This run uses the IHP SG13G2 PDK with a modified .lib file. The gates' delay, capacitance and power values were changed, so the results differ from those of the original IHP SG13G2. The other PDK files (.lef, .gds, wire RC) are unchanged.

[src/rtl/bmu_exec.sv]
// rtl/bmu_exec.sv - Branch/Memory Unit execution sequencer
// Runs classified BMU ops: memory load/store, stack push/pop, compare, branch, literal load.
module bmu_exec #(
  parameter int                 DATA_W  = 16,
  parameter int                 ADDR_W  = 16,
  parameter logic [ADDR_W-1:0]  SP_INIT = {ADDR_W{1'b1}}
) (
  input  logic              clk,
  input  logic              rst,
  input  logic              start,
  input  logic [6:0]        OP,
  input  logic              load,
  input  logic              store,
  input  logic              branch,
  input  logic              cmp,
  input  logic              stack,
  input  logic              ldl,
  input  logic [DATA_W-1:0] a,
  input  logic [DATA_W-1:0] b,
  input  logic [ADDR_W-1:0] addr,
  output logic              ready,
  output logic              done,
  output logic [DATA_W-1:0] result,
  output logic              zf,
  output logic              nf,
  output logic              br_taken,
  output logic [ADDR_W-1:0] br_target,
  output logic [ADDR_W-1:0] sp,
  output logic              mem_req,
  output logic              mem_we,
  output logic [ADDR_W-1:0] mem_addr,
  output logic [DATA_W-1:0] mem_wdata,
  input  logic [DATA_W-1:0] mem_rdata,
  input  logic              mem_ack
);

  typedef enum logic [1:0] {IDLE, MEM, FIN} state_t;

  localparam int EXT_W = (DATA_W > ADDR_W) ? DATA_W : ADDR_W;
  localparam logic [ADDR_W-1:0] SP_ONE = ADDR_W'(1);

  state_t             state;
  logic               rd_op;
  logic               sp_dec;
  logic               sp_inc;
  logic [EXT_W-1:0]   sp_w;
  logic [EXT_W-1:0]   addr_w;

  // Zero-extend (or truncate) address-width values into the data path.
  assign sp_w   = EXT_W'(sp);
  assign addr_w = EXT_W'(addr);
  assign ready  = (state == IDLE);

  always_ff @(posedge clk) begin
    if (rst) begin
      state     <= IDLE;
      done      <= 1'b0;
      mem_req   <= 1'b0;
      mem_we    <= 1'b0;
      mem_addr  <= '0;
      mem_wdata <= '0;
      result    <= '0;
      zf        <= 1'b0;
      nf        <= 1'b0;
      br_taken  <= 1'b0;
      br_target <= '0;
      sp        <= SP_INIT;
      rd_op     <= 1'b0;
      sp_dec    <= 1'b0;
      sp_inc    <= 1'b0;
    end else begin
      case (state)
        IDLE: begin
          if (start) begin
            state <= FIN;
            done  <= 1'b1;
            if (stack) begin
              case (OP)
                7'd40: result <= sp_w[DATA_W-1:0];
                7'd41: sp <= a[ADDR_W-1:0];
                7'd42: begin
                  state     <= MEM;
                  done      <= 1'b0;
                  mem_req   <= 1'b1;
                  mem_we    <= 1'b1;
                  mem_addr  <= sp - SP_ONE;
                  mem_wdata <= a;
                  rd_op     <= 1'b0;
                  sp_dec    <= 1'b1;
                  sp_inc    <= 1'b0;
                end
                7'd43: begin
                  state    <= MEM;
                  done     <= 1'b0;
                  mem_req  <= 1'b1;
                  mem_we   <= 1'b0;
                  mem_addr <= sp;
                  rd_op    <= 1'b1;
                  sp_dec   <= 1'b0;
                  sp_inc   <= 1'b1;
                end
                default: ;
              endcase
            end else if (load || store) begin
              if (OP == 7'd60 || OP == 7'd61) begin
                state     <= MEM;
                done      <= 1'b0;
                mem_req   <= 1'b1;
                mem_we    <= (OP == 7'd61);
                mem_addr  <= addr;
                mem_wdata <= a;
                rd_op     <= (OP == 7'd60);
                sp_dec    <= 1'b0;
                sp_inc    <= 1'b0;
              end
            end else if (cmp) begin
              if (OP == 7'd50) begin
                zf <= (a == b);
                nf <= ($signed(a) < $signed(b));
              end
            end else if (branch) begin
              // Flags are read as they stand at accept, before any later compare.
              br_target <= addr;
              case (OP)
                7'd51:   br_taken <= zf;
                7'd52:   br_taken <= !zf;
                7'd53:   br_taken <= nf;
                7'd54:   br_taken <= 1'b1;
                default: br_taken <= 1'b0;
              endcase
            end else if (ldl) begin
              if (OP == 7'd64) result <= addr_w[DATA_W-1:0];
            end
          end
        end
        MEM: begin
          if (mem_ack) begin
            state   <= FIN;
            done    <= 1'b1;
            mem_req <= 1'b0;
            mem_we  <= 1'b0;
            if (rd_op)  result <= mem_rdata;
            if (sp_dec) sp <= sp - SP_ONE;
            if (sp_inc) sp <= sp + SP_ONE;
          end
        end
        default: begin
          state    <= IDLE;
          done     <= 1'b0;
          br_taken <= 1'b0;
        end
      endcase
    end
  end

endmodule

[config.mk]
export PLATFORM = ihp-sg13g2
export DESIGN_NAME = bmu_exec
export DESIGN_NICKNAME = d
export VERILOG_FILES = /design/src/rtl/bmu_exec.sv
export SDC_FILE = /design/constraint.sdc
export NUM_CORES = 1
export LEC_CHECK = 0
export ABC_AREA = 1
export BUFFER_PORTS_ARGS = -buffer_cell sg13g2_buf_4
export CAP_MARGIN = 40
export CORE_ASPECT_RATIO = 0.9
export CORE_UTILIZATION = 55
export CTS_BUF_LIST = sg13g2_buf_8
export DETAILED_ROUTE_END_ITERATION = 8
export LIB_FILES = /design/modified/sg13g2_stdcell_typ_1p20V_25C.lib
export PLACE_DENSITY = 0.83
export REMOVE_ABC_BUFFERS = 1
export SYNTH_ARGS = -nofsm -noshare
export SYNTH_HDL_FRONTEND = slang
export SYNTH_SLANG_ARGS = --single-unit
[constraint.sdc]
create_clock -name clk -period 1.4 [get_ports clk]
set_input_delay 0.07 -clock clk [delete_from_list [all_inputs] [get_ports clk]]
set_output_delay 0.07 -clock clk [all_outputs]
set_load 0.01 [all_outputs]
[ihp-sg13g2_excerpts/config.mk]
# From ihp-sg13g2/config.mk (excerpt)
# The design's config.mk overrides what is set with ?=.
export DONT_USE_CELLS += \
sg13g2_lgcp_1 \
sg13g2_sighold \
sg13g2_slgcp_1 \
sg13g2_dfrbp_2
export IO_PLACER_V ?= Metal2
export IO_PLACER_H ?= Metal3
export MIN_ROUTING_LAYER    ?= Metal2
export MAX_ROUTING_LAYER    ?= Metal5
[ihp-sg13g2_excerpts/tech.lef]
# From ihp-sg13g2/lef/sg13g2_tech.lef (excerpt)
LAYER Metal1
  TYPE ROUTING ;
  DIRECTION HORIZONTAL ;
  PITCH 0.42 ;
  WIDTH 0.16 ;
END Metal1
LAYER Metal2
  TYPE ROUTING ;
  DIRECTION VERTICAL ;
  PITCH 0.48 ;
  WIDTH 0.20 ;
END Metal2
LAYER Metal3
  TYPE ROUTING ;
  DIRECTION HORIZONTAL ;
  PITCH 0.42 ;
  WIDTH 0.20 ;
END Metal3
LAYER Metal4
  TYPE ROUTING ;
  DIRECTION VERTICAL ;
  PITCH 0.48 ;
  WIDTH 0.20 ;
END Metal4
LAYER Metal5
  TYPE ROUTING ;
  DIRECTION HORIZONTAL ;
  PITCH 0.42 ;
  WIDTH 0.20 ;
END Metal5
# From ihp-sg13g2/lef/sg13g2_stdcell.lef (excerpt)
SITE CoreSite
  CLASS CORE ;
  SIZE 0.48 BY 3.78 ;
END CoreSite
[ihp-sg13g2_excerpts/setRC.tcl]
# From ihp-sg13g2/setRC.tcl (excerpt)
# Resistance in kohm and capacitance in pF, per um of wire. Final timing uses extracted values instead.
set_layer_rc -layer Metal2 -resistance 2.53519E-03 -capacitance 1.69121E-04
set_layer_rc -layer Metal3 -resistance 1.54329E-03 -capacitance 1.82832E-04
set_layer_rc -layer Metal4 -resistance 6.31424E-04 -capacitance 1.66454E-04
set_layer_rc -layer Metal5 -resistance 6.84051E-04 -capacitance 8.57431E-05
set_wire_rc -signal -resistance 2.07259E-03 -capacitance 1.73072E-04
set_wire_rc -clock -resistance 2.48603E-03 -capacitance 1.44812E-04
[ihp-sg13g2_excerpts/modified/cells.lib]
/* Modified .lib (not the original IHP SG13G2 values) */
/* An excerpt, not the whole library; the values are the modified ones that the flow read. Cells:
   for some kinds of gate, the type with the most total area after synthesis (run 1). Some cells of
   the worst setup path after synthesis (run 1) are included. Delay tables are given for some arcs
   of that path, cut to the rows and columns near its slews and loads. The other tables are samples,
   cut to their first index points. Everything else is left out. */
/* /design/modified/sg13g2_stdcell_typ_1p20V_25C.lib (modified) */
library (sg13g2_stdcell_typ_1p20V_25C) {
  delay_model : table_lookup;
  capacitive_load_unit (1,pf);
  leakage_power_unit : "1pW";
  time_unit : "1ns";
  voltage_unit : "1V";
  nom_voltage : 1.2;
  power_lut_template (POWER_7x7ds1) {
    variable_1 : input_transition_time;
    variable_2 : total_output_net_capacitance;
  }
  lu_table_template (TIMING_DELAY_7x7ds1) {
    variable_1 : input_net_transition;
    variable_2 : total_output_net_capacitance;
  }
  power_lut_template (passive_POWER_7x1ds1) {
    variable_1 : input_transition_time;
  }
  cell (sg13g2_a21oi_1) {
    area : 9.072;
    cell_leakage_power : 68.6862;
    pin (Y) {
      direction : "output";
      function : "!((A1*A2)+B1)";
      timing () {
        related_pin : "A1";
        timing_sense : negative_unate;
        timing_type : combinational;
        cell_rise (TIMING_DELAY_7x7ds1) {
          index_1 ("0.0186, 0.0966");
          index_2 ("0.001, 0.0234");
          values ( \
            "0.0351826, 0.134027", \
            "0.0544859, 0.158371" \
          );
        }
      }
      internal_power () {
        related_pin : "B1";
        rise_power (POWER_7x7ds1) {
          index_1 ("0.0186, 0.0966, 0.174");
          index_2 ("0.001, 0.0234");
          values ( \
            "0.00224888, 0.00269757", \
            "0.00218927, 0.00244801", \
            "0.00234369, 0.00237125" \
          );
        }
      }
    }
    pin (A1) {
      direction : "input";
      capacitance : 0.00355643;
    }
    pin (A2) {
      direction : "input";
      capacitance : 0.0035984;
    }
    pin (B1) {
      direction : "input";
      capacitance : 0.00339638;
    }
  }
  cell (sg13g2_buf_1) {
    area : 7.2576;
    cell_leakage_power : 79.4282;
    pin (X) {
      direction : "output";
      function : "A";
    }
    pin (A) {
      direction : "input";
      capacitance : 0.00203705;
    }
  }
  cell (sg13g2_buf_8) {
    area : 23.5872;
    pin (X) {
      direction : "output";
      function : "A";
      timing () {
        related_pin : "A";
        timing_sense : positive_unate;
        timing_type : combinational;
        cell_fall (TIMING_DELAY_7x7ds1) {
          index_1 ("0.0186, 0.0966");
          index_2 ("0.001, 0.1872, 0.312");
          values ( \
            "0.0592584, 0.120869, 0.154444", \
            "0.0941861, 0.156934, 0.190565" \
          );
        }
      }
    }
    pin (A) {
      direction : "input";
      capacitance : 0.0077092;
    }
  }
  cell (sg13g2_dfrbpq_1) {
    area : 48.9888;
    cell_leakage_power : 239.943;
    pin (Q) {
      direction : "output";
      function : "IQ";
      timing () {
        related_pin : "CLK";
        timing_sense : non_unate;
        timing_type : rising_edge;
        cell_fall (TIMING_DELAY_7x7ds1) {
          index_1 ("0.0186, 0.0966");
          index_2 ("0.001, 0.0234");
          values ( \
            "0.132685, 0.179841", \
            "0.165029, 0.212294" \
          );
        }
      }
    }
    pin (CLK) {
      direction : "input";
      capacitance : 0.00249271;
      internal_power () {
        rise_power (passive_POWER_7x1ds1) {
          index_1 ("0.0186, 0.0966, 0.174");
          values ( \
            "0.0140294, 0.0135388, 0.0135724" \
          );
        }
      }
    }
    pin (D) {
      direction : "input";
      capacitance : 0.00127766;
    }
    pin (RESET_B) {
      direction : "input";
      capacitance : 0.00457799;
    }
    ff (IQ,IQN) {
      clear : "RESET_B'";
      clocked_on : "CLK";
      next_state : "D";
    }
  }
  cell (sg13g2_inv_1) {
    area : 5.4432;
    cell_leakage_power : 25.8313;
    pin (Y) {
      direction : "output";
      function : "!(A)";
    }
    pin (A) {
      direction : "input";
      capacitance : 0.00260938;
    }
  }
  cell (sg13g2_inv_2) {
    area : 7.2576;
    pin (Y) {
      direction : "output";
      function : "!(A)";
      timing () {
        related_pin : "A";
        timing_sense : negative_unate;
        timing_type : combinational;
        cell_fall (TIMING_DELAY_7x7ds1) {
          index_1 ("0.0186, 0.0966");
          index_2 ("0.001, 0.0468");
          values ( \
            "0.0103817, 0.0430001", \
            "0.0205309, 0.0703494" \
          );
        }
      }
    }
    pin (A) {
      direction : "input";
      capacitance : 0.00516414;
    }
  }
  cell (sg13g2_nand2_1) {
    area : 7.2576;
    cell_leakage_power : 41.4353;
    pin (Y) {
      direction : "output";
      function : "!(A*B)";
    }
    pin (A) {
      direction : "input";
      capacitance : 0.00297251;
    }
    pin (B) {
      direction : "input";
      capacitance : 0.00306746;
    }
  }
  cell (sg13g2_nand3_1) {
    area : 9.072;
    pin (Y) {
      direction : "output";
      function : "!(A*B*C)";
      timing () {
        related_pin : "A";
        timing_sense : negative_unate;
        timing_type : combinational;
        cell_fall (TIMING_DELAY_7x7ds1) {
          index_1 ("0.0186, 0.0966");
          index_2 ("0.001, 0.0234, 0.039");
          values ( \
            "0.0307507, 0.12617, 0.191314", \
            "0.0485944, 0.151957, 0.217472" \
          );
        }
      }
    }
    pin (A) {
      direction : "input";
      capacitance : 0.00296616;
    }
    pin (B) {
      direction : "input";
      capacitance : 0.00309977;
    }
    pin (C) {
      direction : "input";
      capacitance : 0.00306855;
    }
  }
  cell (sg13g2_nor2_1) {
    area : 7.2576;
    cell_leakage_power : 42.291;
    pin (Y) {
      direction : "output";
      function : "!(A+B)";
      internal_power () {
        related_pin : "B";
        rise_power (POWER_7x7ds1) {
          index_1 ("0.0186, 0.0966, 0.174");
          index_2 ("0.001, 0.0234, 0.039");
          values ( \
            "0.00242614, 0.00287993, 0.00288265", \
            "0.00233554, 0.00260482, 0.0026434", \
            "0.0025029, 0.0025808, 0.00260147" \
          );
        }
      }
    }
    pin (A) {
      direction : "input";
      capacitance : 0.00370963;
    }
    pin (B) {
      direction : "input";
      capacitance : 0.00356125;
    }
  }
  cell (sg13g2_nor3_1) {
    area : 9.072;
    pin (Y) {
      direction : "output";
      function : "!(A+B+C)";
      timing () {
        related_pin : "B";
        timing_sense : negative_unate;
        timing_type : combinational;
        cell_rise (TIMING_DELAY_7x7ds1) {
          index_1 ("0.0186, 0.0966");
          index_2 ("0.001, 0.0234, 0.039");
          values ( \
            "0.0363777, 0.137784, 0.207534", \
            "0.0492063, 0.152436, 0.222373" \
          );
        }
      }
    }
    pin (A) {
      direction : "input";
      capacitance : 0.0036734;
    }
    pin (B) {
      direction : "input";
      capacitance : 0.00368716;
    }
    pin (C) {
      direction : "input";
      capacitance : 0.00353649;
    }
  }
  cell (sg13g2_o21ai_1) {
    area : 9.072;
    cell_leakage_power : 110.177;
    pin (Y) {
      direction : "output";
      function : "!((A1+A2)*B1)";
      timing () {
        related_pin : "A1";
        timing_sense : negative_unate;
        timing_type : combinational;
        cell_rise (TIMING_DELAY_7x7ds1) {
          index_1 ("0.0186, 0.0966");
          index_2 ("0.001, 0.0234, 0.039");
          values ( \
            "0.0447838, 0.14983, 0.221759", \
            "0.0638834, 0.171541, 0.24366" \
          );
        }
      }
    }
    pin (A1) {
      direction : "input";
      capacitance : 0.0030344;
    }
    pin (A2) {
      direction : "input";
      capacitance : 0.00300654;
    }
    pin (B1) {
      direction : "input";
      capacitance : 0.00288867;
    }
  }
  cell (sg13g2_tiehi) {
    area : 7.2576;
    cell_leakage_power : 35.4203;
    pin (L_HI) {
      direction : "output";
      function : "1";
    }
  }
  cell (sg13g2_xnor2_1) {
    area : 14.5152;
    cell_leakage_power : 99.3312;
    pin (Y) {
      direction : "output";
      function : "!(A^B)";
      timing () {
        related_pin : "A";
        timing_sense : non_unate;
        timing_type : combinational;
        cell_rise (TIMING_DELAY_7x7ds1) {
          index_1 ("0.0186, 0.0966");
          index_2 ("0.001, 0.0234, 0.039");
          values ( \
            "0.0495005, 0.169638, 0.251476", \
            "0.0745634, 0.198911, 0.28108" \
          );
        }
      }
    }
    pin (A) {
      direction : "input";
      capacitance : 0.00618397;
    }
    pin (B) {
      direction : "input";
      capacitance : 0.00559714;
    }
  }
}
Results with the modified .lib:
The excerpt's cells in the synthesized netlist (run 1)
{"cell_type": "dfrbpq_1", "count": 90, "total_area_um2": 4409.0}
{"cell_type": "a21oi_1", "count": 122, "total_area_um2": 1106.8}
{"cell_type": "nor2_1", "count": 142, "total_area_um2": 1030.6}
{"cell_type": "o21ai_1", "count": 70, "total_area_um2": 635.0}
{"cell_type": "inv_1", "count": 113, "total_area_um2": 615.1}
{"cell_type": "nand2_1", "count": 62, "total_area_um2": 450.0}
{"cell_type": "nor3_1", "count": 31, "total_area_um2": 281.2}
{"cell_type": "buf_1", "count": 34, "total_area_um2": 246.8}
{"cell_type": "buf_8", "count": 8, "total_area_um2": 188.7}
{"cell_type": "nand3_1", "count": 16, "total_area_um2": 145.2}
{"cell_type": "xnor2_1", "count": 8, "total_area_um2": 116.1}
{"cell_type": "inv_2", "count": 6, "total_area_um2": 43.5}
{"cell_type": "tiehi", "count": 1, "total_area_um2": 7.3}
{"cell_type": "types not in the excerpt (16)", "count": 88, "total_area_um2": 982.8}
{"cell_type": "all cells", "count": 791, "total_area_um2": 10258.0}

Cell delays on the worst setup path before layout (run 1)
OpenSTA, ideal clock, no wires.
{"block": "synth_path_start", "kind": "register to register", "launch_clk_at_ns": 0.0000}
{"cell_type": "dfrbpq_1", "arc": "CLK to Q", "edge_in_out": "rise to fall", "in_slew_ns": 0.0000, "load_pF": 0.0176, "cell_delay_ns": 0.1599}
{"cell_type": "buf_8", "arc": "A to X", "edge_in_out": "fall to fall", "in_slew_ns": 0.0533, "load_pF": 0.0264, "cell_delay_ns": 0.0833}
{"cell_type": "nor2_2", "arc": "A to Y", "edge_in_out": "fall to rise", "in_slew_ns": 0.0250, "load_pF": 0.0158, "cell_delay_ns": 0.0438}
{"cell_type": "nand3_1", "arc": "A to Y", "edge_in_out": "rise to fall", "in_slew_ns": 0.0461, "load_pF": 0.0121, "cell_delay_ns": 0.0856}
{"cell_type": "nor4_2", "arc": "D to Y", "edge_in_out": "fall to rise", "in_slew_ns": 0.0872, "load_pF": 0.0131, "cell_delay_ns": 0.0803}
{"cell_type": "nand3_1", "arc": "A to Y", "edge_in_out": "rise to fall", "in_slew_ns": 0.0893, "load_pF": 0.0156, "cell_delay_ns": 0.1140}
{"cell_type": "nor3_2", "arc": "C to Y", "edge_in_out": "fall to rise", "in_slew_ns": 0.1090, "load_pF": 0.0153, "cell_delay_ns": 0.0710}
{"cell_type": "nand3_1", "arc": "A to Y", "edge_in_out": "rise to fall", "in_slew_ns": 0.0720, "load_pF": 0.0158, "cell_delay_ns": 0.1097}
{"cell_type": "nor4_1", "arc": "D to Y", "edge_in_out": "fall to rise", "in_slew_ns": 0.1089, "load_pF": 0.0073, "cell_delay_ns": 0.0891}
{"cell_type": "nor3_1", "arc": "C to Y", "edge_in_out": "rise to fall", "in_slew_ns": 0.0966, "load_pF": 0.0037, "cell_delay_ns": 0.0286}
{"cell_type": "nor3_1", "arc": "B to Y", "edge_in_out": "fall to rise", "in_slew_ns": 0.0184, "load_pF": 0.0037, "cell_delay_ns": 0.0484}
{"cell_type": "nor2b_1", "arc": "A to Y", "edge_in_out": "rise to fall", "in_slew_ns": 0.0435, "load_pF": 0.0035, "cell_delay_ns": 0.0180}
{"cell_type": "nor2b_1", "arc": "A to Y", "edge_in_out": "fall to rise", "in_slew_ns": 0.0130, "load_pF": 0.0053, "cell_delay_ns": 0.0300}
{"cell_type": "inv_2", "arc": "A to Y", "edge_in_out": "rise to fall", "in_slew_ns": 0.0317, "load_pF": 0.0013, "cell_delay_ns": 0.0123}
{"block": "synth_capture", "arrival_ns": 0.9739, "required_ns": 1.3029, "setup_slack_ns": 0.3290}

Results with the modified .lib:
==> results of run 1 <==
-- synth_stat cells, types with 2 or more instances --
library cell	number	share of area
nand2_1	62	0.044
a21oi_1	122	0.11
nand3_1	16	0.014
nand3b_1	3	0.0037
inv_2	6	0.0042
nor2_2	3	0.0032
nor2_1	142	0.10
dfrbpq_1	90	0.43
buf_8	8	0.018
buf_2	2	0.0018
xnor2_1	8	0.011
nor2b_1	23	0.020
buf_1	34	0.024
inv_1	113	0.060
nand2b_1	9	0.0080
nor3_2	4	0.0064
a221oi_1	11	0.016
o21ai_1	70	0.062
a22oi_1	16	0.017
nor3_1	31	0.027
nor4_1	6	0.0064
nand4_1	5	0.0053
-- flip-flops by register name (all words and copies together), names as in the netlist, 2 cells and up --
| signal | count |
|---|---|
| br_target | 16 |
| mem_addr | 16 |
| mem_wdata | 16 |
| result | 16 |
| sp | 16 |
| state | 2 |
-- where the power goes --
group / internal (W) / total, W / switching [W]
Clock: 0.000758 / 0.00140 / 0.000642
Combinational: 0.000332 / 0.000779 / 0.000448
Sequential: 0.00448 / 0.00453 / 0.0000439
-- worst max-delay path by stage --
stage | startpoint | to | slack (ps) | cells after the start
after floorplan | state[0] | sp[5] | -50 | 11
after global placement | sp[0] | sp[13] | 280 | 12
after detailed placement | sp[0] | sp[15] | 230 | 12
after CTS | sp[0] | sp[15] | 230 | 13
after global routing | sp[0] | sp[15] | 90 | 12
final | sp[0] | sp[15] | 210 | 13
-- logic make-up after synthesis --
group | after synthesis
compound gates | 220
xor+xnor | 9
buf+inv | 165
flops | 90
other cells | 1
simple gates | 306
-- layer usage --
metal,routed length (um),track usage,share of wire
Metal3,10600,0.175,0.43
Metal5,42,0,0.0017
Metal4,862,0.000615,0.035
Metal2,13200,0.293,0.53
-- layout make-up --
class,instances,area share
sequential,90,0.321
clock inverter,6,0.00238
clock buffer,17,0.0292
tie,90,0.0476
multi-input combinational,535,0.343
timing repair buffer,225,0.208
inverter,120,0.0488
-- metrics by stage --
step	cell area [um^2]	utilization	power (W)
floorplan	10400	-	0.00497
global placement	13300	0.742	0.00532
detailed placement	13300	0.742	0.00533
CTS	13700	0.767	0.00673
global route	13700	0.767	0.00692
finish	13700	0.767	0.00671
==> flow_summary.ini, run 1 <==
[pwr]
cellPowerDensity_nw_per_um2 = 488
p_leak_nw = 207
irDropWorstVdd_uv = 9070

[routing]
totalWireLength_mm = 24.7
drt_iter0_markers = 255
dr.pass1.iters = 4
drc = 0
vias = 5972
drt.antenna.violating_nets = 0
wl_per_cell_um = 22.8
routed_via_density = 5.51

[clocking]
cts-root-buf = buf_8
numClockSinks = 90
cts_buffers = 17
clk_latency_ps = 200
clk_pin_slew_ps = 30
cts_hold_buf = 0
htree_num_levels = 4
cts_resized = 0
clk_path_buf_depth = 2
cts_tree = done
post-cts-setup-buffers = 0

[worst_setup_path]
crit_family = simple AND/OR/NAND/NOR gates
timing.rr.start = sp[0]
worst_r2r_path_depth = 13
cp_cell_sequence = nand2_2, nor3_2, nand3_1, nor3_2, nand3_1, nor3_2, nand3_1, nor3_1, nor3_1, nor3_1, nor2b_1, nor2b_1, inv_2
cp_slowest_cell = dfrbpq_1
critPathArrivalTime_ps = 1310
end_kind = flip-flop
worstReg2RegEnd = sp[15]
reg2reg_slack_ps = 210
path_buf_inv = 1
required_ps = 1510
max_stage_delay_ps = 230
cp_max_fo = 7
worstSetupStartpointType = flip-flop
worstSetupPathType = reg -> reg

[job]
drv_cap = 0

[sta]
drv_fanout = 1
whs_ps = 13.1
rsz0062_at_grt = no
timing.fmax_mhz = 837
setup_ws_ps = 206
fin_crit_sh = 0.853
final_hold_viol_count = 0
period_minus_slack_ps = 1190
slew_headroom = 0.923
worstMarginPinSlew_ps = 193
finalSetupViolations = 0
drv_slew = 0
finClkSkew_ps = 4.02
finalSetupTns_ps = 0

[cells_and_area]
drive_above_1_share = 0.187
fillers = 881
multi_input_area_um2 = 4700
area_delta_synth_final_pct = 33.8
regArea_um2 = 4410
stdcell_count = 1083
nets = 1160
antennaDiodeCount = 0
mostFrequentLayoutCell = buf_4
final_cell_mix = 168 x buf_4, 142 x nor2_1, 122 x a21oi_1

[logic_synthesis]
synth_compound_area_frac = 0.204
yosys.area_share.simple = 0.242
synth_xor_area_frac = 0.0127
syn_inst = 791
synthFlopType = dfrbpq_1
synth.area.mux_share = 0
synth_area_um2 = 10300
synth-warning-count = 1
ys_seq_area_frac = 0.430
avgSynthCellArea_um2 = 13.0
synth_seq_cells = 90
synth_comb_area_leader = simple AND/OR/NAND/NOR gates
synth_cell_types = 29

[grt]
grt_pass1_wl_mm = 38.5
grt_use_total = 0.114
grt-ovfl-total = 0
grt_pass1_vias = 5850
grt_max_degree = 17
antenna_found_initial = 0

[worst_hold_path]
hold_end = mem_addr[15]
hold_class = in -> reg
hp-start = rst
whs_path_depth = 2

[placement]
io_buffers = 167
place_hpwl_mm = 20.7
dp_slack_ps = 235
gp_congestion = 0.535
dp.cells = 1060

[floorplanning]
dieArea_um2 = 29500
rows = 33
core_area_um2 = 17900
num_io_pins = 168
nWellTaps = 0
die-width_um = 179
initial_core_util = 0.573
fp.dieH_um = 165

[status]
status = finished, violations left
violations = fanout limit
Note: power is estimated with default switching activity, not from simulation.
==> inputs of run 2 (changes only) <==
PLACE_DENSITY = 0.91   (was 0.83)
RECOVER_POWER = 25   (was default)
REMOVE_ABC_BUFFERS = default   (was 1)
Results with the modified .lib:
==> run 2 against run 1 <==
Effect of this change:
- combinational power up 2%
- first-iteration DRC count grew 45%
- die area did not move
- the run still ends with fanout limit unresolved
- worst hold slack better by 14 ps
- critical path type unchanged
- global-route usage increased by 0.39 points
==> flow_summary.ini, run 2 (same netlist as run 1, synthesis figures left out) <==
[sta]
rsz0062_at_grt = no
finClkSkew_ps = 15.9
slew_headroom = 0.926
timing.fmax_mhz = 793
worstMarginPinSlew_ps = 187
finalSetupViolations = 0
final_hold_viol_count = 0
finalSetupTns_ps = 0
drv_slew = 0
fin_crit_sh = 0.901
drv_fanout = 1
setup_ws_ps = 139
period_minus_slack_ps = 1260

[clocking]
cts_resized = 0
clk_latency_ps = 210
post-cts-setup-buffers = 0
clk_pin_slew_ps = 30
cts-root-buf = buf_8
cts_tree = done
numClockSinks = 90
clk_path_buf_depth = 2
cts_buffers = 17
htree_num_levels = 4
cts_hold_buf = 0

[worst_setup_path]
path_common_cell = nand3_1
cp-startpoint = sp[0]
cp_slowest_cell = dfrbpq_1
max_stage_delay_ps = 210
timing.rr.start = sp[0]
critPathArrivalTime_ps = 1370
required_ps = 1510
worstSetupPathType = reg -> reg
cp_cell_sequence = nor2_2, nand3_1, nor4_2, nand3_1, nor3_2, nand3_1, nor4_1, nor3_1, nor3_1, nor2b_1, nor2b_1, inv_2
worstSetupStartpointType = flip-flop
end_kind = flip-flop
cp_max_fo = 7

[grt]
grt_max_degree = 17
globalRoutemetal3Util = 0.177
antenna_found_initial = 0
gr-usage-metal4 = 0.00446
grtUsagemetal2 = 0.304
grt_pass1_vias = 6063
top_usage_layer = Metal2
grt-ovfl-total = 0
grt_use_total = 0.118
grt_pass1_wl_mm = 39.6

[pwr]
irDropWorstVdd_uv = 6230
p_leak_nw = 210
switching_share = 0.171
internal_power_w = 0.00557
cellPowerDensity_nw_per_um2 = 491
power.switching_w = 0.00115
p_seq_frac = 0.673
p_comb_frac = 0.119
pwr-share-clk = 0.208

[routing]
metal4_wirelength_mm = 1.57
routed_via_density = 5.70
wl_per_cell_um = 23.9
drt_iter0_markers = 369
drt-metal2-wl_mm = 13.8
totalWireLength_mm = 26.1
dr.pass1.iters = 4
vias = 6236
wl_metal3_mm = 10.7
drt.antenna.violating_nets = 0
drc = 0

[placement]
gp_congestion = 0.548
dp_slack_ps = 215
placed_area_um2 = 13300
place_hpwl_mm = 21.4
io_buffers = 167
dp.cells = 1061

[floorplanning]
fp.dieH_um = 165
die-width_um = 179
initial_core_util = 0.573
core_area_um2 = 17900
dieArea_um2 = 29500
rows = 33
num_io_pins = 168
nWellTaps = 0

[cells_and_area]
fillers = 844
final_cell_mix = 142 x nor2_1, 124 x buf_4, 122 x a21oi_1
drive_above_1_share = 0.145
final_util = 0.764
antennaDiodeCount = 0
final_cell_area_um2 = 13700
nets = 1171
area_delta_synth_final_pct = 33.4
mostFrequentLayoutCell = nor2_1
stdcell_count = 1094

[job]
drv_cap = 0

[status]
status = finished, violations left
violations = fanout limit

[worst_hold_path]
hp-start = addr[3]
hold_class = in -> reg
-- run 2: layer usage --
layer | part of all wire | vias up
Metal4 | 0.060 | 2
Metal5 | 0.00073 | -
Metal2 | 0.53 | 2815
Metal3 | 0.41 | 241
Metal1 | - | 3178
-- run 2: worst max-delay path: cells and delay by family, from the launching register on --
family	cells	cell delay (ps)
buf+inv	1	20
flops	1	210
simple gates	11	920
-- run 2: area by class of cell --
type	instances	area, um^2	area share
tie	90	653	0.0477
timing repair buffer	236	2820	0.206
clock buffer	17	401	0.0293
sequential	90	4410	0.322
inverter	120	670	0.0489
clock inverter	6	32.7	0.00239
multi-input combinational	535	4700	0.344
-- run 2: stage by stage --
stage	hold slack (ps)	total power (W)
final	27.6	0.00672
after global routing	5.16	0.00692
after CTS	11.1	0.00672
after detailed placement	222	0.00534
after global placement	220	0.00532
after floorplan	171	0.00501
-- run 2: power groups by stage --
stage          Clock (W)  Combinational [W]  Sequential [W]
5_1_grt          0.00152           0.000880         0.00453
6_report         0.00140           0.000796         0.00452
3_5_place_dp           0           0.000775         0.00456
4_1_cts          0.00141           0.000782         0.00453
2_1_floorplan          0           0.000446         0.00456
3_3_place_gp           0           0.000757         0.00456
-- run 2: path summary, 6_finish.rpt --
check / slack, ps / endpoint / cells after the start
setup reg to reg: 140 / sp[15] / 12
setup / recovery: 140 / sp[15] / 12
hold / removal: 30 / br_target[3] / 3
hold reg to reg: 220 / br_target[13] / 2
==> inputs of run 3 (changes only) <==
CORE_UTILIZATION = 50   (was 55)
PLACE_DENSITY = 0.88   (was 0.91)
SETUP_SLACK_MARGIN = 0.3   (was default)
clock period = 1.05 ns   (was 1.4 ns; I/O delays follow)
Results with the modified .lib:
==> run 3 against run 2 <==
Effect of this change:
- the flow finishes with violations (fanout limit, setup timing)
- final area rose by 17%
- combinational power rose by 80%
- first-iteration DRC count rose by 130%
- power rose by 41%
- worst setup slack got worse by 270 ps
- critical path type unchanged
- largest power group unchanged
==> flow_summary.ini, run 3 (same netlist as run 1, synthesis figures left out) <==
[worst_hold_path]
whs_path_depth = 3
hold_class = in -> reg

[worst_setup_path]
end_kind = flip-flop
worstSetupPathType = reg -> reg
crit_family = simple AND/OR/NAND/NOR gates
reg2reg_slack_ps = -130
cp_max_fo = 4
path_depth = 14
max_stage_delay_ps = 170
worstSetupStartpointType = flip-flop
path_common_cell = nor2_2
worst_r2r_path_depth = 14
path_buf_inv = 3
required_ps = 1160
cp_slowest_cell = dfrbpq_2
critPathArrivalTime_ps = 1290
cp_cell_sequence = nor2_2, nand3_1, nor4_2, nand3_1, buf_1, buf_2, nor2_2, nor2_2, nor2_2, inv_2, a22oi_1, a21oi_1, nor2_1, o21ai_1

[cells_and_area]
fillers = 664
nets = 1278
stdcell_count = 1210
final_cell_mix = 135 x buf_4, 118 x inv_1, 115 x buf_1
final_cell_area_um2 = 16000
antennaDiodeCount = 0
area_delta_synth_final_pct = 55.6
mostFrequentLayoutCell = buf_4
drive_above_1_share = 0.274

[floorplanning]
core_area_um2 = 19900
rows = 35
dieArea_um2 = 31800
die-width_um = 186
initial_core_util = 0.514
num_io_pins = 168
nWellTaps = 0
fp.dieH_um = 171

[clocking]
htree_num_levels = 4
numClockSinks = 90
clk_pin_slew_ps = 30
cts_buffers = 17
clk_latency_ps = 220
cts_tree = done
clk_path_buf_depth = 2
cts-root-buf = buf_8

[placement]
placed_area_um2 = 13500
gp_congestion = 0.566
io_buffers = 167
dp.cells = 1080
place_hpwl_mm = 21.8
dp_slack_ps = -9.07

[routing]
routed_via_density = 6.54
drt.antenna.violating_nets = 0
wl_per_cell_um = 31.5
dr.pass1.iters = 5
vias = 7919
drt_iter0_markers = 860
drc = 0
totalWireLength_mm = 38.1

[grt]
grt_pass1_wl_mm = 46.3
antenna_found_initial = 0
grt_use_total = 0.128
grt_max_degree = 17
grt_pass1_vias = 6730
grt-ovfl-total = 0

[sta]
fin_crit_sh = 1.12
worstMarginPinSlew_ps = 241
timing.fmax_mhz = 849
rsz0062_at_grt = yes
period_minus_slack_ps = 1180
drv_fanout = 1
setup_ws_ps = -127
finClkSkew_ps = 8.91
final_hold_viol_count = 0
slew_headroom = 0.904
finalSetupViolations = 19
drv_slew = 0

[pwr]
pwr-share-clk = 0.211
power.switching_w = 0.00187
cellPowerDensity_nw_per_um2 = 593
switching_share = 0.198
p_leak_nw = 257
p_comb_frac = 0.151
internal_power_w = 0.00760
p_seq_frac = 0.638
irDropWorstVdd_uv = 13700

[job]
drv_cap = 0

[status]
status = finished, violations left
violations = fanout limit, setup timing
run 3: repair_timing:
item / 4_1_cts / 5_1_grt
setup buffers: 53 / 25
pin swaps: 30 / 38
hold buffers: 16 / 4
setup endpoints to repair: 83 / 90
resized for setup: 113 / 88
hold endpoints to repair: 17 / 4
run 3: final timing paths:
path	end	startpoint
max	sp[10]	sp[0]
min	br_target[5]	addr[5]
min reg2reg	mem_wdata[2]	mem_wdata[2]
max reg2reg	sp[10]	sp[0]
run 3: final cells by class:
class,count,area [um^2],share of cell area
clock buffers,17,401,0.0251
clock inverters,15,81.6,0.00511
tie cells,90,653,0.0409
repair buffers,343,4570,0.286
inverters,120,699,0.0438
multi-input cells,535,5140,0.322
flip-flops and latches,90,4420,0.277
run 3: layer usage:
| metal | routed length [um] | GRT usage | vias up |
|---|---|---|---|
| Metal5 | 97 | 0 | - |
| Metal4 | 6270 | 0.00829 | 17 |
| Metal3 | 14400 | 0.185 | 811 |
| Metal2 | 17300 | 0.336 | 3689 |
| Metal1 | - | - | 3402 |
run 3: worst reg2reg max path, stage delays in order, from the launching register on:
cell and delay, ps:
dfrbpq_2 170, nor2_2 30, nand3_1 90, nor4_2 90, nand3_1 140, buf_1 100
buf_2 80, nor2_2 40, nor2_2 20, nor2_2 40, inv_2 30, a22oi_1 80
a21oi_1 80, nor2_1 50, o21ai_1 40
run 3: metrics by stage:
stage | power [W] | util | hold WS (ps) | TNS (ps)
floorplan | 0.00670 | - | 154 | -14.6
global placement | 0.00712 | 0.678 | 179 | 0
detailed placement | 0.00716 | 0.678 | 181 | -9.54
CTS | 0.00919 | 0.774 | 0.0918 | 0
global route | 0.00970 | 0.801 | 7.05 | -1590
finish | 0.00947 | 0.801 | 14.1 | -912
run 3: power groups by stage:
stage	sequential, W	combinational [W]	clock [W]
3_5_place_dp	0.00609	0.00107	0
6_report	0.00604	0.00143	0.00200
3_3_place_gp	0.00608	0.00104	0
5_1_grt	0.00604	0.00152	0.00214
2_1_floorplan	0.00609	0.000608	0
4_1_cts	0.00604	0.00120	0.00195
